===== src/rtl/button_handshake_responder.sv =====
// Debounced push-button responder: toggles a press flag (and captures the
// switches) on each accepted press, toggles a release flag on each accepted
// release. The two flags differ exactly while the button is held.
module button_handshake_responder #(
  parameter int unsigned DEBOUNCE_CYCLES = 4,
  parameter int unsigned DATA_WIDTH      = 16
) (
  input  logic                  clk,
  input  logic                  rst,
  input  logic                  button,
  input  logic [DATA_WIDTH-1:0] switches,
  output logic                  subiu,
  output logic                  desceu,
  output logic [DATA_WIDTH-1:0] data_out,
  output logic                  pressed
);

  localparam int unsigned CNT_W = $clog2(DEBOUNCE_CYCLES + 1);
  localparam logic [CNT_W-1:0] CNT_LAST = CNT_W'(DEBOUNCE_CYCLES - 1);
  localparam logic [CNT_W-1:0] CNT_ONE  = CNT_W'(1);
  localparam logic [CNT_W-1:0] CNT_ZERO = '0;
  // With a single-sample window the wait states are skipped entirely.
  localparam logic SINGLE = (DEBOUNCE_CYCLES == 1);

  typedef enum logic [1:0] {
    ST_IDLE,
    ST_PRESS_WAIT,
    ST_HELD,
    ST_RELEASE_WAIT
  } state_t;

  logic                  r_sync1;
  logic                  r_sync2;
  state_t                r_state;
  logic [CNT_W-1:0]      r_count;
  logic                  r_subiu;
  logic                  r_desceu;
  logic [DATA_WIDTH-1:0] r_data;
  logic                  r_pressed;

  state_t                w_state;
  logic [CNT_W-1:0]      w_count;
  logic                  w_accept_press;
  logic                  w_accept_release;
  logic                  w_subiu;
  logic                  w_desceu;
  logic [DATA_WIDTH-1:0] w_data;
  logic                  w_pressed;

  // Two-flop synchronizer for the asynchronous raw button.
  always_ff @(posedge clk or posedge rst) begin
    if (rst) begin
      r_sync1 <= 1'b0;
      r_sync2 <= 1'b0;
    end else begin
      r_sync1 <= button;
      r_sync2 <= r_sync1;
    end
  end

  // State, counter and registered outputs.
  always_ff @(posedge clk or posedge rst) begin
    if (rst) begin
      r_state   <= ST_IDLE;
      r_count   <= CNT_ZERO;
      r_subiu   <= 1'b0;
      r_desceu  <= 1'b0;
      r_data    <= '0;
      r_pressed <= 1'b0;
    end else begin
      r_state   <= w_state;
      r_count   <= w_count;
      r_subiu   <= w_subiu;
      r_desceu  <= w_desceu;
      r_data    <= w_data;
      r_pressed <= w_pressed;
    end
  end

  // Debounce FSM: any opposite sample aborts a pending wait and clears count.
  always_comb begin
    w_state          = r_state;
    w_count          = r_count;
    w_accept_press   = 1'b0;
    w_accept_release = 1'b0;

    unique case (r_state)
      ST_IDLE: begin
        if (r_sync2) begin
          if (SINGLE) begin
            w_state        = ST_HELD;
            w_count        = CNT_ZERO;
            w_accept_press = 1'b1;
          end else begin
            w_state = ST_PRESS_WAIT;
            w_count = CNT_ONE;
          end
        end
      end
      ST_PRESS_WAIT: begin
        if (!r_sync2) begin
          w_state = ST_IDLE;
          w_count = CNT_ZERO;
        end else if (r_count == CNT_LAST) begin
          w_state        = ST_HELD;
          w_count        = CNT_ZERO;
          w_accept_press = 1'b1;
        end else begin
          w_count = r_count + CNT_ONE;
        end
      end
      ST_HELD: begin
        if (!r_sync2) begin
          if (SINGLE) begin
            w_state          = ST_IDLE;
            w_count          = CNT_ZERO;
            w_accept_release = 1'b1;
          end else begin
            w_state = ST_RELEASE_WAIT;
            w_count = CNT_ONE;
          end
        end
      end
      ST_RELEASE_WAIT: begin
        if (r_sync2) begin
          w_state = ST_HELD;
          w_count = CNT_ZERO;
        end else if (r_count == CNT_LAST) begin
          w_state          = ST_IDLE;
          w_count          = CNT_ZERO;
          w_accept_release = 1'b1;
        end else begin
          w_count = r_count + CNT_ONE;
        end
      end
      default: begin
        w_state = ST_IDLE;
        w_count = CNT_ZERO;
      end
    endcase

    w_subiu   = w_accept_press   ? ~r_subiu  : r_subiu;
    w_desceu  = w_accept_release ? ~r_desceu : r_desceu;
    w_data    = w_accept_press   ? switches  : r_data;
    w_pressed = (w_state == ST_HELD) || (w_state == ST_RELEASE_WAIT);
  end

  assign subiu    = r_subiu;
  assign desceu   = r_desceu;
  assign data_out = r_data;
  assign pressed  = r_pressed;

endmodule


===== config.mk =====
export PLATFORM = ihp-sg13g2
export DESIGN_NAME = button_handshake_responder
export DESIGN_NICKNAME = d
export VERILOG_FILES = /design/src/rtl/button_handshake_responder.sv
export SDC_FILE = /design/constraint.sdc
export NUM_CORES = 1
export LEC_CHECK = 0
export ABC_AREA = 1
export BUFFER_PORTS_ARGS = -buffer_cell sg13g2_buf_2
export CORE_MARGIN = 20
export CORE_UTILIZATION = 50
export CTS_CLUSTER_SIZE = 7
export DETAILED_ROUTE_END_ITERATION = 7
export GPL_ROUTABILITY_DRIVEN = 0
export PLACE_DENSITY = 0.87
export SLEW_MARGIN = 20
export SYNTH_ARGS = -nofsm -noshare
export SYNTH_HDL_FRONTEND = slang
export SYNTH_SLANG_ARGS = --single-unit

===== constraint.sdc =====
create_clock -name clk -period 1 [get_ports clk]
set_input_delay 0.05 -clock clk [delete_from_list [all_inputs] [get_ports clk]]
set_output_delay 0.05 -clock clk [all_outputs]
set_load 0.02 [all_outputs]

==> Word level (Yosys, flattened, before mapping) <==
Index checks and enable logic that the tools add are counted.
{ "totals": {"register_bits": 26, "out_inout_bits": 19, "input_bits": 19} }
{ "op_classes": {"addsub": 1, "bitwise_logic": 2, "eq_ne": 8, "muxes": 18, "reduce_logical": 3} }
{ "op_table": {"columns": ["op", "count"], "rows": [
  ["two-way mux 3 bit", 5],
  ["two-way mux 2 bit", 6],
  ["one-hot mux 3 bit (4 select lines)", 1],
  ["equality test 2 bit (second input constant)", 4],
  ["one-hot mux 2 bit (4 select lines)", 1],
  ["two-way mux 1 bit", 5],
  ["!= test 2 bit (second input constant)", 2],
  ["adder 3 x 1 -> 3 bit (second input constant)", 1],
  ["equality test 3 x 2 -> 1 bit (second input constant)", 1],
  ["equality test 2 x 1 -> 1 bit (second input constant)", 1],
  ["zero test 2 bit", 1],
  ["inverter 1 bit", 2],
  ["AND reduction 2 bit", 1],
  ["logical OR 1 bit", 1]
]} }

==> Longest topological paths before layout <==
Gate-level depths: netlist of the first run.
{ "depth": {"depth_word": 6, "ltp_mapped": 7} }

==> Worst setup path before layout of the first run <==
Ideal clock, no wire load.
{ "synth_timing": {"path_type": "register to register", "start": "register r_sync2", "end": "register r_data[0], in the netlist data_out[0]", "arrival_time_ns": 0.730, "slack_ns": 0.151, "synth_period_minus_slack_ns": 0.849, "path_stages_with_launch": 7, "cell_sequence": "dfrbpq_1 > nor2b_2 > buf_4 > nand2_2 > buf_8 > nand2_2 > nand2_1"} }
{ "synth_between": {"elab_chain_len": 2} }
{ "synth_rtl": {"columns": ["item", "line_no", "text"], "rows": [
  ["start: declaration", "33", "logic r_sync2;"],
  ["start signal: assignment", "57", "r_sync2 <= r_sync1;"],
  ["two-way mux 1 bit", "101", "if (!r_sync2) begin"],
  ["two-way mux 1 bit", "87", "unique case (r_state)"],
  ["end signal: assignment", "75", "r_data <= w_data;"],
  ["end: declaration", "38", "logic [DATA_WIDTH-1:0] r_data;"]
]} }
No other way between the ends.
A chain may end at the register's enable or synchronous reset.

==> Final worst setup path of the first run <==
{ "layout_timing": {"start": "register r_count[2]", "end": "register r_desceu, in the netlist desceu"} }
{ "layout_between": {"elab_chain_len": 4} }
{ "layout_rtl": {"columns": ["item", "line_no", "text"], "rows": [
  ["start: declaration", "35", "logic [CNT_W-1:0] r_count;"],
  ["start signal: assignment", "72", "r_count <= w_count;"],
  ["equality test 3 x 2 -> 1 bit", "128", "end else if (r_count == CNT_LAST) begin"],
  ["two-way mux 1 bit", "128", null],
  ["two-way mux 1 bit", "125", "if (r_sync2) begin"],
  ["two-way mux 1 bit", "87", null],
  ["end signal: assignment", "74", "r_desceu <= w_desceu;"],
  ["end: declaration", "37", "logic r_desceu;"]
]} }
No other way between the ends.

==> impl_results.md, run 1 <==
* Worst vdd ir at 14840 uV
* Crit path time final at 939.4 ps
* GR Overflow Total at 0
* Most frequent cells in the layout: 45 x buf_2, 33 x nand2_1, 25 x dfrbpq_1, 22 x nand3_1, 11 x nand2_2
* DP HPWL at 3.135 mm
* Tap cells at 0
* Yosys cell types at 16
* Max Freq at 1065 MHz
* Worst path top cell family by delay: simple AND/OR/NAND/NOR gates
* Inserted Clock Buffers at 5
* Status: finished clean
* Worst-margin pin slew at 234.9 ps
* Total die area at 10610 sq um
* Arrival time at the worst endpoint at 1020 ps
* Slew Viols, Final at 0
* Antenna-violating nets left at 0
* Cell Rows at 15
* DRC viols at 0
* Top cell type's share of synthesized area at 61.70%
* Clock Tree Root: buf_2
* Via-per-instance ratio at 5.509
* CTS tree: built
* Cell chain of the critical path: inv_1, nand2_1, nor2_2, buf_1, buf_8, nand3_1, nand2_1
* Synthesized flop and latch total at 25
* Clock Pin Slew Worst Setup and Hold Paths at 70 ps
* Total power at 3361 uW
* Sequential share of the synthesized area at 61.70%
* Synth top area cells: dfrbpq_1 62%, nand2_1 12%, nand3_1 10%, nand2_2 6.0%, inv_1 1.6%
* Layout cell share with drive strength beyond 1 at 34.10%
* Pins over their fanout limit at 0
* Largest net degree at the start of global routing at 9
* # nets final at 191
* Final period util at 93.94%
* Initial Utilization at 56.10%
* CP Buf/Inv Count at 3
* Area leader, netlist: dfrbpq_1
* Fin. Hold Viols at 0
* Max clock buf depth at 2
* Area grow syn2layout at 28.70%
* Worst setup SP type: flop
* Detailed Routing Iterations Pass 1 at 4
* Filler cells at 165
* DRT iter0 DRCs at 48
* Detailed-route via count at 953
* Port bufs at 37
* Ys Warns at 1
* P per Cell Area at 1316 nW/um^2
* HP Class: in -> reg
* Most used cell, CP: nand2_1
* Crit-path slowest cell: dfrbpq_1
* Post-Syn Area at 1985 sq um
* CTS H-tree depth at 2
* Synth Instances at 112
* Initial antenna violation count at 0
* Clk Latency, worst-skew pair at 200 ps
* Total wire length at 4.166 mm
* GR Util All Layers at 5.391%
* ANT cells at 0
* Syn Area/Cell at 17.72 sq um
* Max FO, Critical Path at 8
* Max_slew headroom at 90.63%
* Syn Nets at 131
* Worst stage delay on the critical path at 210 ps
* Leakage power at 0.07964 uW
* Final core occ at 72.21%
* Die height at 103.0 microns
* Final setup fails at 0
* IO Count at 38
* Vias in the first global route at 920
* Data required, critical path at 1080 ps
* Global-route wire length before repair at 6.120 mm
* Max_cap viols at 0
* Core Area at 3538 sq um
* Clock skew at 5.908 ps
* Setup CP Type: reg -> reg
* Critical Path Sink Type: flop
* Die X-Extent at 103.0 microns
* WL per Instance at 24.08 microns
* Commonest non-fill, non-tap cell in the layout: buf_2
* Clk sink count at 25
[layer usage]
| metal | routed length (microns) | share of wire, % | vias to the layer above | global-route usage [%] |
|---|---|---|---|---|
| Metal3 | 1607 | 39 | 20 | 7.763 |
| Metal4 | 81 | 1.9 | 0 | 0 |
| Metal2 | 2477 | 59 | 436 | 14.73 |
| Metal5 | 0 | 0 | - | 0 |
| Metal1 | - | - | 497 | - |
[path summary, 6_finish.rpt]
check	startpoint	to	slack [ps]	cells after the start
setup / recovery	r_count[2]	desceu	60	7
hold / removal	switches[7]	data_out[7]	20	3
setup reg to reg	r_count[2]	desceu	60	7
hold reg to reg	r_sync1	r_sync2	210	0
max in group asynchronous	rst	data_out[6]	560	3
min in group asynchronous	rst	r_count[1]	140	2
[timing repair]
action / in CTS / in global routing
endpoints found under the setup margin: 0 / 14
gates resized for setup: 0 / 2
setup buffers: 0 / 3
hold buffers: 1 / 6
hold endpoints to repair: 1 / 6
[tightest hold or removal path: stages]
cell and delay, ps:
buf_2 60, nand3_1 40, nand2_1 50
[power breakdown]
part | switching [uW] | internal (uW)
sequential | 177 | 1880
combinational | 579 | 410
clock | 204 | 110
total | 960 | 2400
[registers in the layout, summed over array words and instances (netlist names)]
signal    cells
desceu        1
subiu         1
r_sync1       1
r_sync2       1
r_state       1
r_count       3
pressed       1
data_out     16
[final cells by class]
| class | instances | area (sq um) | share of cell area [%] |
|---|---|---|---|
| inverters | 6 | 32.66 | 1.278 |
| clock inverters | 3 | 16.33 | 0.6392 |
| flip-flops and latches | 25 | 1225 | 47.94 |
| repair buffers | 58 | 573.4 | 22.44 |
| multi-input cells | 76 | 662.3 | 25.92 |
| clock buffers | 5 | 45.36 | 1.776 |
[through the flow]
step	cell area, sq um	setup TNS, ps	hold slack (ps)	setup WS (ps)	cells
finish	2555	0	22.31	60.64	173
global route	2555	-181.5	5.409	-49.77	173
CTS	2431	0	6.108	49.42	164
floorplan	1985	0	82.23	150.9	112
global placement	2353	0	141.1	133.4	155
detailed placement	2353	0	141.0	80.17	155
[Yosys cell counts, drive strengths merged]
cell type  count
a21oi          1
buf            5
dfrbpq        25
inv            6
nand2         44
nand3         22
nor2           3
nor2b          1
o21ai          2
or2            1
xnor2          1
xor2           1
[kinds of logic after synthesis]
group                  share of synthesized area [%]
AND/OR/NAND/NOR                                30.53
AO/OA/AOI/OAI                                  1.371
flip-flops                                     61.70
XOR/XNOR                                       1.463
buffers and inverters                          4.936
(Power assumes the default switching activity.)
==> inputs of run 2 (changes only) <==
--- a/config.mk
+++ b/config.mk
@@ -13,6 +13,7 @@
 export DETAILED_ROUTE_END_ITERATION = 7
 export GPL_ROUTABILITY_DRIVEN = 0
 export PLACE_DENSITY = 0.87
+export SETUP_SLACK_MARGIN = 0.2
 export SLEW_MARGIN = 20
 export SYNTH_ARGS = -nofsm -noshare
 export SYNTH_HDL_FRONTEND = slang
==> impl_results.md, run 2 (synthesis gave the netlist of run 1 again) <==
* Status: finished clean
* R2R cell count at 4
* DRC viols at 0
* Clock Pin Slew Worst Setup and Hold Paths at 70 ps
* Filler cells at 161
* Worst setup SP type: flop
* WL Metal2 at 2.549 mm
* Max Freq at 1174 MHz
* WL per Instance at 25.11 microns
* Hold Crit Depth at 3
* Initial antenna violation count at 0
* Arrival time at the worst endpoint at 930 ps
* Initial Utilization at 56.10%
* Worst hold slack at 18.86 ps
* Detailed Routing Iterations Pass 1 at 4
* Port bufs at 37
* Reg2reg start: r_sync2
* Clock skew at 6.008 ps
* DP HPWL at 3.224 mm
* Clock Tree Root: buf_2
* Max clock buf depth at 2
* DRT iter0 DRCs at 58
* Vias in the first global route at 960
* HP Class: in -> reg
* CTS H-tree depth at 2
* ANT cells at 0
* Via-per-instance ratio at 5.590
* Setup CP Type: reg -> reg
* Worst R2R Setup Slack at 150 ps
* Leakage power at 0.07272 uW
* GR Util All Layers at 5.849%
* Cell Rows at 15
* Largest net degree at the start of global routing at 9
* Max FO, Critical Path at 4
* RSZ-0062 raised after global routing: true
* Max FFs per register at 16
* Area grow syn2layout at 35.37%
* Crit path time final at 851.7 ps
* CTS tree: built
* Max_cap viols at 0
* Pins over their fanout limit at 0
* Worst vdd ir at 10840 uV
* Die height at 103.0 microns
* Commonest non-fill, non-tap cell in the layout: buf_2
* Die X-Extent at 103.0 microns
* Metal3 wire len at 1.622 mm
* # nets final at 196
* Slew Viols, Final at 0
* Total wire length at 4.470 mm
* IO Count at 38
* Clk Latency, worst-skew pair at 200 ps
* Metal4 wire len at 268 microns
* Multi-input logic area at 723.9 sq um
* Worst-margin pin slew at 242.7 ps
* Inserted Clock Buffers at 5
* Final core occ at 75.95%
* Core Area at 3538 sq um
* Data required, critical path at 1080 ps
* Critical Path Sink Type: flop
* Reg2reg end: r_count[2]
* Global-route wire length before repair at 6.580 mm
* GR Overflow Total at 0
* Total negative slack at 0 ps
* Antenna-violating nets left at 0
* Final period util at 85.17%
* Max_slew headroom at 90.32%
* Tap cells at 0
* Total die area at 10610 sq um
* Most frequent cells in the layout: 46 x buf_2, 28 x nand2_2, 22 x nand3_1, 19 x dfrbpq_1, 16 x nand2_1
* Final setup fails at 0
* WHS Endpoint: data_out[11]
* Layout cell share with drive strength beyond 1 at 49.44%
* P per Cell Area at 1306 nW/um^2
* Total power at 3509 uW
* Detailed-route via count at 995
* Clk sink count at 25
* Fin. Hold Viols at 0
* Hold Crit Start: switches[11]
* Reg area at 1236 sq um
run 2: report_power, final:
group,switching (uW),total [uW],internal (uW)
Combinational,622,1100,482
Sequential,197,2090,1900
Clock,200,310,109
Total,1020,3510,2490
run 2: layout make-up:
type / count / share of cell area (%)
multi-input cells: 76 / 26.94
inverters: 6 / 1.283
flip-flops and latches: 25 / 45.98
clock inverters: 3 / 0.6077
clock buffers: 5 / 1.688
repair buffers: 63 / 23.50
run 2: worst max-delay path by stage:
| stage | start | end | slack (ps) | cells past startpoint |
|---|---|---|---|---|
| after floorplan | r_sync2 | data_out[0] | 200 | 6 |
| after global placement | r_sync2 | subiu | 160 | 5 |
| after detailed placement | r_count[0] | data_out[9] | 90 | 6 |
| after CTS | r_count[2] | data_out[14] | 190 | 7 |
| after global routing | r_count[1] | data_out[9] | 110 | 6 |
| final | r_sync2 | r_count[2] | 150 | 4 |
run 2: worst max-delay path: stages, from the launching register on:
cell and delay (ps):
dfrbpq_2 200, buf_1 130, xnor2_1 180, nand3_1 140, nand2_1 80
run 2: layer usage:
layer	GRT usage (%)	share of wire (%)	vias up
Metal2	16.45	57	434
Metal3	7.864	36	48
Metal1	-	-	510
Metal4	0.2727	6.0	3
Metal5	0	0.65	-
run 2: per-stage QoR:
stage                     cell area, sq um  instances  worst slack [ps]
after floorplan                       1998        112             200.6
after detailed placement              2346        155             85.57
final                                 2687        178             148.3
after global routing                  2687        178             114.1
after CTS                             2544        170             186.4
after global placement                2346        155             157.7
run 2: timing repair:
item | in CTS | in global routing
hold buffers | 1 | 3
setup endpoints to repair | 19 | 21
gates resized for setup | 19 | 17
setup buffers | 6 | 5
pin swaps | 1 | 1
endpoints found under the hold margin | 1 | 3
